## src/rtl/instruction_fetch.sv

```systemverilog
// Instruction fetch unit: sequential PC generation feeding a small {pc, instr} buffer.
// Optional macro FETCH_MISALIGN_CHECK_EN enables the sticky misaligned-redirect fault.
module instruction_fetch #(
   parameter logic [63:0] RESET_PC   = 64'h0,
   parameter int unsigned FIFO_DEPTH = 4
) (
   input  logic        clk,
   input  logic        reset,
   output logic [63:0] imem_addr,
   input  logic [31:0] imem_instr,
   input  logic        redirect_valid,
   input  logic [63:0] redirect_pc,
   output logic        out_valid,
   input  logic        out_ready,
   output logic [31:0] out_instr,
   output logic [63:0] out_pc,
   output logic        fault
);

   localparam int unsigned PW = (FIFO_DEPTH > 1) ? $clog2(FIFO_DEPTH) : 1;
   localparam int unsigned CW = $clog2(FIFO_DEPTH + 1);
   localparam logic [CW-1:0] FULL = CW'(FIFO_DEPTH);

   logic [63:0]   fetch_pc_q, fetch_pc_d;
   logic [CW-1:0] count_q, count_d;
   logic [PW-1:0] rd_ptr_q, rd_ptr_d;
   logic [PW-1:0] wr_ptr_q, wr_ptr_d;
   logic          fault_q, fault_d;
   logic [63:0]   pc_mem_q [FIFO_DEPTH];
   logic [63:0]   pc_mem_d [FIFO_DEPTH];
   logic [31:0]   instr_mem_q [FIFO_DEPTH];
   logic [31:0]   instr_mem_d [FIFO_DEPTH];
   logic          pop;
   logic          push;

   always_comb begin
      fetch_pc_d  = fetch_pc_q;
      count_d     = count_q;
      rd_ptr_d    = rd_ptr_q;
      wr_ptr_d    = wr_ptr_q;
      fault_d     = fault_q;
      pc_mem_d    = pc_mem_q;
      instr_mem_d = instr_mem_q;
      pop         = (count_q != '0) && out_ready;
      push        = 1'b0;

      if (redirect_valid) begin
         // A handshake coinciding with a redirect is consumed and dropped with the flush.
         count_d  = '0;
         rd_ptr_d = '0;
         wr_ptr_d = '0;
`ifdef FETCH_MISALIGN_CHECK_EN
         fetch_pc_d = redirect_pc;
         if (redirect_pc[1:0] != 2'b00) fault_d = 1'b1;
`else
         fetch_pc_d = redirect_pc & ~64'h3;
         fault_d    = 1'b0;
`endif
      end else begin
         push = !fault_q && ((count_q != FULL) || pop);
         if (push) begin
            pc_mem_d[wr_ptr_q]    = fetch_pc_q;
            instr_mem_d[wr_ptr_q] = imem_instr;
            wr_ptr_d              = wr_ptr_q + PW'(1);
            fetch_pc_d            = fetch_pc_q + 64'd4;
         end
         if (pop) rd_ptr_d = rd_ptr_q + PW'(1);
         if (push && !pop) count_d = count_q + CW'(1);
         else if (!push && pop) count_d = count_q - CW'(1);
      end
   end

   always_ff @(posedge clk or negedge reset) begin
      if (!reset) begin
         fetch_pc_q <= RESET_PC;
         count_q    <= '0;
         rd_ptr_q   <= '0;
         wr_ptr_q   <= '0;
         fault_q    <= 1'b0;
         for (int unsigned i = 0; i < FIFO_DEPTH; i++) begin
            pc_mem_q[i]    <= '0;
            instr_mem_q[i] <= '0;
         end
      end else begin
         fetch_pc_q  <= fetch_pc_d;
         count_q     <= count_d;
         rd_ptr_q    <= rd_ptr_d;
         wr_ptr_q    <= wr_ptr_d;
         fault_q     <= fault_d;
         pc_mem_q    <= pc_mem_d;
         instr_mem_q <= instr_mem_d;
      end
   end

   assign imem_addr = fetch_pc_q;
   assign out_valid = (count_q != '0);
   assign out_instr = out_valid ? instr_mem_q[rd_ptr_q] : '0;
   assign out_pc    = out_valid ? pc_mem_q[rd_ptr_q] : '0;
   assign fault     = fault_q;

endmodule

```

## config.mk

```make
export PLATFORM = ihp-sg13g2
export DESIGN_NAME = instruction_fetch
export DESIGN_NICKNAME = d
export VERILOG_FILES = /design/src/rtl/instruction_fetch.sv
export SDC_FILE = /design/constraint.sdc
export NUM_CORES = 1
export LEC_CHECK = 0
export BUFFER_PORTS_ARGS = -buffer_cell sg13g2_buf_4
export CAP_MARGIN = 20
export CORE_MARGIN = 24
export CORE_UTILIZATION = 30
export CTS_CLUSTER_SIZE = 7
export DETAILED_ROUTE_END_ITERATION = 10
export PLACE_DENSITY_LB_ADDON = 0.1
export SLEW_MARGIN = 15
export SYNTH_ARGS = -nofsm -noshare
export SYNTH_HDL_FRONTEND = slang
export SYNTH_SLANG_ARGS = --single-unit
```

## constraint.sdc

```tcl
create_clock -name clk -period 1.6 [get_ports clk]
set_input_delay 0.32 -clock clk [delete_from_list [all_inputs] [get_ports clk]]
set_output_delay 0.32 -clock clk [all_outputs]
set_load 0.005 [all_outputs]
```

==> results of run 1 <==
==> power by group through the flow <==
stage | registers [uW] | clock network [uW] | logic, uW
6_report | 20500 | 11000 | 6350
2_1_floorplan | 20200 | 0 | 3810
5_1_grt | 20700 | 11600 | 6900
4_1_cts | 20500 | 11100 | 6230
3_5_place_dp | 20600 | 0 | 5940
3_3_place_gp | 20500 | 0 | 5920
==> kinds of logic (layout without fill, tap and decap cells) <==
group,after synthesis,in the layout
flip-flops,445,445
multiplexers,443,443
AND/OR/NAND/NOR,325,325
buffers and inverters,192,728
AO/OA/AOI/OAI,91,91
XOR/XNOR,67,67
other,1,5
==> worst max-delay path, delay by kind of cell, from the launching register on <==
family / cells / cell delay, ns
flops: 1 / 0.24
simple gates: 1 / 0.14
mux: 1 / 0.27
buf+inv: 3 / 0.34
==> final timing paths <==
path                                  from            end  cells after the start
max                            rd_ptr_q[0]     out_pc[33]                      5
min                        redirect_pc[59]  imem_addr[59]                      3
max reg2reg                  imem_addr[18]  imem_addr[48]                      8
min reg2reg                  pc_mem_q[144]  pc_mem_q[144]                      2
max in group asynchronous            reset   pc_mem_q[77]                      4
min in group asynchronous            reset   pc_mem_q[35]                      1
==> state kept, by name, indices dropped and copies added (netlist names) <==
signal and count:
wr_ptr_q 2, imem_addr 62, pc_mem_q 248, instr_mem_q 128, count_q 3, rd_ptr_q 2
==> per-stage QoR <==
| step | TNS (ns) | instances | setup WS, ns |
|---|---|---|---|
| after floorplan | 0 | 1568 | 0.159 |
| after global placement | -0.458 | 1987 | -0.220 |
| after CTS | -12.23 | 2081 | -0.176 |
| after detailed placement | -0.486 | 1987 | -0.198 |
| final | -0.547 | 2104 | -0.0587 |
| after global routing | -22.79 | 2104 | -0.271 |
==> area by class of cell <==
cell class,instances,area (um2),area share [%]
Clock buffer,82,3700,7.55
Inverter,12,65.3,0.133
Multi-Input combinational cell,926,15000,30.7
Sequential cell,445,21800,44.5
Tie cell,5,36.3,0.0741
Timing Repair Buffer,634,8340,17.0
==> per-layer routing <==
metal   global-route usage (%)  wire, um  vias up
Metal5                       0        10        -
Metal2                    15.5     44200     6298
Metal3                    12.3     43400       41
Metal1                       -         -     7070
Metal4                  0.0152       250        2
==> repair_timing <==
action	in CTS	in global routing
setup buffers	13	20
pin swaps	6	24
gates cloned	0	0
hold buffers	0	6
endpoints found under the hold margin	0	6
setup endpoints to repair	125	127
gates resized for setup	101	103
==> Yosys cell counts, types with 2 or more instances <==
| master | count |
|---|---|
| nor3_1 | 16 |
| nor2_1 | 14 |
| buf_1 | 76 |
| xor2_1 | 27 |
| mux2_1 | 349 |
| nand3_1 | 14 |
| xnor2_1 | 40 |
| buf_16 | 2 |
| and2_1 | 10 |
| or2_1 | 2 |
| and3_1 | 6 |
| mux4_1 | 94 |
| buf_4 | 28 |
| nand4_1 | 19 |
| nand2b_1 | 5 |
| inv_1 | 12 |
| nor4_2 | 3 |
| o21ai_1 | 88 |
| or3_1 | 2 |
| nor2b_1 | 99 |
| nand3b_1 | 2 |
| buf_2 | 50 |
| and4_1 | 6 |
| nor4_1 | 14 |
| nand2_1 | 111 |
| buf_8 | 24 |
| dfrbpq_1 | 445 |
==> metrics.txt, run 1 <==
status=complete, but fails checks; failing checks=max-fanout violations, negative setup slack; clock buffer count from CTS=81; simple-gate share of the synthesized area=7.51%; Synth warnings=1; P_int=31000 uW; routed vias=13.4k; clk_skew=0.0241 ns; Syn Inst Count=1564; Syn Std Cell Area=0.0386 mm2; CP cell instances=buf_8 -> buf_2 -> mux4_1 -> nor2b_1 -> buf_4; max-fanout violation count=1; Tot GR Track Use=6.89%; most common cell after layout, fill and taps aside=dfrbpq_1; crit end category=output port; power density cells=772 mW/mm2; Hold Slack=0.152 ns; Seq/Total Area, Yosys=56.5%; H-tree depth=4; gp weighted congestion=0.536; Slew Limit Fails=0; tap cell instance count=0; critical path data required time=1.28 ns; GRT overflow=0; critical path's slowest cell=mux4_1; period utilisation layout=104%; Final Hold Viols=0; post-synthesis mux area share=25.7%; vias per cell=6.37; 1st-pass router iterations=4; clock tree buffer depth=3; CTS tree=built; final setup violation count=29; IO Count=262; IO buf count=254; crit path kind=flip-flop to output port; Pwr Total=37800 uW; Max-cap violations=0; worst vdd ir=10600 uV; layout cell share with drive strength beyond 1=28.9%; switching share of power=18.1%; unrepaired setup endpoints after global routing=yes; r2r setup slk=0.03 ns; CTS Sinks=445; syn avg cell area=24.7 um2; die area=0.165 mm2; crit path time final=1.66 ns; Ant. Diodes=0; Initial Utilization=30.3%; # fillers=7558; vias in the first global route=15.4k; Hold Path Class=input pin to flip-flop; Final ANT Viol Nets=0; Area growth syn-to-layout=27.0%; nets@finish=2205; most frequent cells in the layout=dfrbpq_1, mux2_1, buf_4; Slew @ Worst Pin=0.311 ns; DIE HEIGHT=407 um; biggest area consumer among synthesized cells=dfrbpq_1; xor/xnor share of the synthesized area=2.52%; post-layout util=38.5%; max_slew headroom=87.6%; fin area=0.0490 mm2; Worst Path Arrival=1.34 ns; Clk pwr share=29.1%; compound-cell area share of the yosys netlist=2.16%; worst skew pair latency=0.35 ns; sw power=6830 uW; P_leak=5.33 uW; Yosys top cell area share=56.5%; clock slew seen by the registers of the worst setup and hold paths=0.02 ns; placed inst area=0.0437 mm2; flops & latches, synth=445; sequential share of power=54.1%; first-pass GRT wire length=127000 um; Synth cell types=33; Synth area leaders=dfrbpq_1, mux2_1, mux4_1; Post-Route WL=87900 um; initial antenna violation count=0; wire per inst=41.8 um; Post-synth top flop=dfrbpq_1; largest fanout on the critical path=8; main combinational cell family by area after synthesis=multiplexers; slowest stage delay, CP=0.27 ns; die width=407 um; Rows=94; Setup crit start kind=flip-flop; root buffer cell=buf_16; core box area=0.127 mm2; final setup margin=-0.0587 ns; largest net degree at the start of global routing=17; post-route DRC violation count=0; Comb power frac=16.8%; Max Freq=603 MHz; initial DRC count=474; DPL Wire Length=67900 um
Power figures use the tool's default switching activity.
==> run 2: changes to the inputs <==
CAP_MARGIN = not set   (was 20)
CTS_BUF_LIST = sg13g2_buf_2 sg13g2_buf_4 sg13g2_buf_8   (was not set)
HOLD_SLACK_MARGIN = 0.05   (was not set)
==> run 2 against run 1 <==
Effect of this change: the run still ends with max-fanout violations, negative setup slack unresolved; via count rose by 0.96%; global-route usage barely moved; final area fell by 2.9%; total power fell by 11%; clock skew fell by 0.014 ns; register-to-register slack barely moved; sequential power barely moved; first-iteration DRC count fell by 5.1%; sequential share of layout area rose by 1.3 points.
==> metrics.txt, run 2 (same netlist as run 1, synthesis figures left out) <==
clock buffer count from CTS=81 (unchanged); period utilisation layout=105% (+1.4 points); initial antenna violation count=0 (unchanged); 1st-pass router iterations=4 (unchanged); slowest stage delay, CP=0.25 ns (-0.02 ns); power density cells=706 mW/mm2 (-8.6%); Initial Utilization=30.3% (unchanged); pre-CTS WS=-0.198 ns (unchanged); Hold Slack=0.120 ns (-0.0320 ns); fin area=0.0476 mm2 (-2.9%); root buffer cell=buf_8; Hold Path Class=input pin to flip-flop; die width=407 um (unchanged); r2r setup slk=0.04 ns (about the same); Max-cap violations=0 (unchanged); DIE HEIGHT=407 um (unchanged); crit path kind=flip-flop to output port; vias per cell=6.38 (+0.11%); clk_skew=0.00987 ns (-0.0142 ns); Worst Path Arrival=1.36 ns (+0.02 ns); Ant. Diodes=0 (unchanged); worst path buffer plus inverter count=3 (unchanged); Slew Limit Fails=0 (unchanged); routed vias=13.5k (+0.96%); initial DRC count=450 (-5.1%); Rows=94 (unchanged); Max Freq=595 MHz (-1.4%); most frequent cells in the layout=dfrbpq_1, mux2_1, buf_4; IO Count=262 (unchanged); first-pass GRT wire length=128000 um (+0.14%); nets@finish=2222 (+0.77%); layout cell share with drive strength beyond 1=28.6% (-0.34 points); post-layout util=37.4% (-1.1 points); largest fanout on the critical path=5 (-3); crit path time final=1.68 ns (+0.0228 ns); final setup violation count=79 (+170%); CTS tree=built; Final ANT Viol Nets=0 (unchanged); Post-Route WL=88100 um (+0.18%); core box area=0.127 mm2 (unchanged); GRT overflow=0 (unchanged); max reg flops=248 (unchanged); Slew @ Worst Pin=0.309 ns (-0.00187 ns); max_slew headroom=87.7% (about the same); tap cell instance count=0 (unchanged); Area growth syn-to-layout=23.4%; crit end category=output port; wire per inst=41.5 um (-0.67%); H-tree depth=4 (unchanged); P_leak=5.37 uW (+0.65%); worst skew pair latency=0.37 ns (+0.02 ns); IO buf count=254 (unchanged); most common cell after layout, fill and taps aside=dfrbpq_1; max-fanout violation count=1 (unchanged); placed inst area=0.0437 mm2 (unchanged); final setup margin=-0.0815 ns (-0.0228 ns); unrepaired setup endpoints after global routing=yes; clock tree buffer depth=3 (unchanged); failing checks=max-fanout violations, negative setup slack; clock slew seen by the registers of the worst setup and hold paths=0.03 ns (about the same); top cell family by delay on the critical path=buffers and inverters; status=complete, but fails checks; largest net degree at the start of global routing=17 (unchanged); die area=0.165 mm2 (unchanged); vias in the first global route=15.4k (+0.13%); critical path's slowest cell=dfrbpq_2; DPL Wire Length=67900 um (unchanged); Setup crit start kind=flip-flop; CP cell instances=buf_1 -> buf_8 -> mux4_1 -> nor2b_2 -> buf_4; Tot GR Track Use=6.89% (about the same); # fillers=7704 (+1.9%); register name with the most flops=pc_mem_q; Final Hold Viols=0 (unchanged); worst vdd ir=10900 uV (+2.8%); post-route DRC violation count=0 (unchanged); CTS Sinks=445 (unchanged); critical path data required time=1.28 ns (about the same); gp weighted congestion=0.536 (unchanged)
run 2: changes by cell type in the layout (fill, tap and decap cells not counted), moves of 3 or more:
cell,change
dfrbpq_2,+3
buf_1,+13
dlygate4sd3_1,+3
dfrbpq_1,-3
buf_4,+8
buf_16,-77
nor2b_1,+6
buf_2,-15
buf_8,+84
nor2b_2,-6
run 2: where the power goes:
| group | total, uW | switching, uW | internal [uW] |
|---|---|---|---|
| combinational | 6420 | 2160 | 4270 |
| sequential | 20400 | 1100 | 19300 |
| clock | 6710 | 2980 | 3730 |
run 2: worst reg2reg max path, stage by stage (launching register included):
cell and delay, ns:
dfrbpq_1 0.18, and3_1 0.15, and4_1 0.23, nand4_1 0.24, buf_8 0.17, buf_4 0.10, nor4_2 0.16, xnor2_1 0.13
o21ai_1 0.07
run 2: layer usage:
| metal | up-vias | wire, um | track usage (%) | share of wire, % |
|---|---|---|---|---|
| Metal1 | 7106 | - | - | - |
| Metal2 | 6379 | 43700 | 15.3 | 50 |
| Metal3 | 55 | 43800 | 12.5 | 50 |
| Metal4 | 0 | 506 | 0 | 0.57 |
| Metal5 | - | 0 | 0 | 0 |
run 2: area by class of cell:
cell class / instances / area (um2) / area share (%)
sequential: 445 / 21800 / 45.9
multi-input combinational: 926 / 15000 / 31.5
timing repair buffer: 651 / 8740 / 18.4
clock buffer: 81 / 1910 / 4.02
inverter: 12 / 65.3 / 0.137
tie: 5 / 36.3 / 0.0763
clock inverter: 2 / 12.7 / 0.0267
run 2: stage by stage:
stage	setup TNS (ns)	instances	power [uW]
after floorplan	0	1568	24000
after global placement	-0.458	1987	26400
after detailed placement	-0.486	1987	26500
after CTS	-9.94	2091	33600
after global routing	-15.65	2122	35000
final	-2.15	2122	33600
run 2: path summary, 6_finish.rpt:
kind                            cells past startpoint       startpoint       endpoint
max in group asynchronous                           4            reset  pc_mem_q[141]
min in group asynchronous                           1            reset   pc_mem_q[35]
worst max-delay path                                5      rd_ptr_q[0]     out_pc[15]
worst max register to register                      8    imem_addr[18]  imem_addr[48]
worst min-delay path                                3  redirect_pc[60]  imem_addr[60]
worst min register to register                      2    pc_mem_q[175]  pc_mem_q[175]
run 2: what timing repair did:
| item | in CTS | in global routing |
|---|---|---|
| pin swaps | 5 | 18 |
| setup buffers | 15 | 33 |
| endpoints found under the hold margin | 6 | 3 |
| hold buffers | 6 | 3 |
| resized for setup | 125 | 102 |
| setup endpoints to repair | 109 | 116 |
==> run 3: changes to the inputs <==
CAP_MARGIN = 5   (was not set)
clock period = 1.7 ns   (was 1.6 ns; I/O delays follow)
==> run 3 against run 2 <==
Effect of this change: the run ends with max-fanout violations unresolved; clock power decreased by 5.8%; critical path type unchanged; clock skew grew 0.0013 ns; die area stayed put; via count shrank 1.7%; critical endpoint is now out_pc[11]; total power shrank 5.9%; final area is 1.5% lower.
==> metrics.txt, run 3 (same netlist as run 1, synthesis figures left out) <==
die width=407 um (unchanged); fin area=0.0469 mm2 (-1.5%); vias per cell=6.41 (+0.46%); R2R Path Start=imem_addr[22]; P_leak=5.40 uW (+0.55%); largest fanout on the critical path=8 (+3); Pwr Total=31600 uW (-5.9%); clock slew seen by the registers of the worst setup and hold paths=0.03 ns (about the same); root buffer cell=buf_8; largest net degree at the start of global routing=17 (unchanged); crit path kind=flip-flop to output port; Post-Place Cells=1968 (-0.96%); max_slew headroom=87.6% (about the same); placed inst area=0.0434 mm2 (-0.68%); initial DRC count=491 (+9.1%); worst hold path startpoint=redirect_pc[57]; CTS tree=built; wire per inst=42.1 um (+1.4%); Slew Limit Fails=0 (unchanged); status=complete, but fails checks; Post-Route WL=87400 um (-0.77%); most common cell after layout, fill and taps aside=dfrbpq_1; IO Count=262 (unchanged); max-fanout violation count=1 (unchanged); period utilisation layout=98.3%; Slew @ Worst Pin=0.310 ns (+0.00127 ns); Critical Path Source=rd_ptr_q[0]; core box area=0.127 mm2 (unchanged); failing checks=max-fanout violations; vias in the first global route=15.4k (-0.039%); Setup crit start kind=flip-flop; Hold Path Class=input pin to flip-flop; Hold Slack=0.134 ns (+0.0143 ns); 1st-pass router iterations=6 (+2); max reg flops=248 (unchanged); worst vdd ir=6640 uV (-39%); tap cell instance count=0 (unchanged); register name with the most flops=pc_mem_q; power density cells=674 mW/mm2 (-4.5%); GRT overflow=0 (unchanged); Tot GR Track Use=6.90% (about the same); clock tree buffer depth=3 (unchanged); Final ANT Viol Nets=0 (unchanged); post-route DRC violation count=0 (unchanged); Initial Utilization=30.3% (unchanged); Max Freq=598 MHz; critical path data required time=1.36 ns (+0.08 ns); IO buf count=254 (unchanged); H-tree depth=4 (unchanged); crit end category=output port; clk_skew=0.0112 ns (+0.00134 ns); crit path time final=1.67 ns; Finished Layout Cells=2076 (-2.2%); Max-cap violations=0 (unchanged); CTS Sinks=445 (unchanged); unrepaired setup endpoints after global routing=yes; die area=0.165 mm2 (unchanged); final setup violation count=0 (-100%); Area growth syn-to-layout=21.6%; nets@finish=2175 (-2.1%); Final Hold Viols=0 (unchanged); Rows=94 (unchanged); Ant. Diodes=0 (unchanged); worst skew pair latency=0.37 ns (about the same); DPL Wire Length=67500 um (-0.63%); gp weighted congestion=0.535 (-0.22%); most frequent cells in the layout=dfrbpq_1, mux2_1, buf_4; # fillers=7735 (+0.40%); layout cell share with drive strength beyond 1=27.8% (-0.81 points); initial antenna violation count=0 (unchanged); Worst Path Arrival=1.33 ns (-0.03 ns); clock buffer count from CTS=81 (unchanged); DIE HEIGHT=407 um (unchanged); register area=0.0218 mm2 (about the same); routed vias=13.3k (-1.7%); area of the multi-input gates=0.0150 mm2 (-0.16%); first-pass GRT wire length=127000 um (-0.21%)
[run 3: what timing repair did]
item                       CTS  global route
cloned                       0             0
gates resized for setup    108            88
hold endpoints to repair     0             1
hold buffers                 0             1
pin swaps                    4             2
setup buffers                6            17
setup endpoints to repair   95           113
[run 3: path summary, 6_finish.rpt]
check                           endpoint  slack [ns]  depth (start not counted)
setup reg to reg           imem_addr[51]        0.10                         10
min in group asynchronous   pc_mem_q[32]        0.36                          2
max in group asynchronous   pc_mem_q[91]        0.87                          4
hold / removal             imem_addr[57]        0.13                          3
setup / recovery              out_pc[11]        0.03                          6
hold reg to reg             pc_mem_q[43]        0.28                          2
[run 3: layout make-up]
class / count / area share (%)
Clock inverter: 3 / 0.0348
Sequential cell: 445 / 46.5
Inverter: 12 / 0.139
Tie cell: 5 / 0.0774
Clock buffer: 81 / 4.08
Multi-Input combinational cell: 926 / 31.9
Timing Repair Buffer: 604 / 17.2
[run 3: per-stage QoR]
stage | worst slack [ns] | TNS [ns] | utilization, %
after floorplan | 0.259 | 0 | -
after detailed placement | -0.327 | -2.36 | 34.1
after global routing | -0.101 | -4.11 | 36.8
final | 0.0284 | 0 | 36.8
after CTS | -0.0687 | -1.57 | 36.3
after global placement | -0.379 | -3.77 | 34.1
[run 3: worst max-delay path, stage by stage, from the launching register on]
cell and delay [ns]:
dfrbpq_2 0.21, buf_1 0.09, buf_8 0.09, buf_8 0.11, mux4_1 0.27, nor2b_2 0.10
buf_4 0.07
[run 3: per-layer routing]
metal,up-vias,GRT usage [%],wire [um]
Metal5,-,0,4
Metal4,2,0.00760,480
Metal3,58,12.5,43300
Metal2,6245,15.3,43600
Metal1,7003,-,-
[run 3: where the power goes]
| group | internal [uW] | switching, uW |
|---|---|---|
| sequential | 18200 | 1040 |
| clock | 3510 | 2810 |
| combinational | 4020 | 2020 |
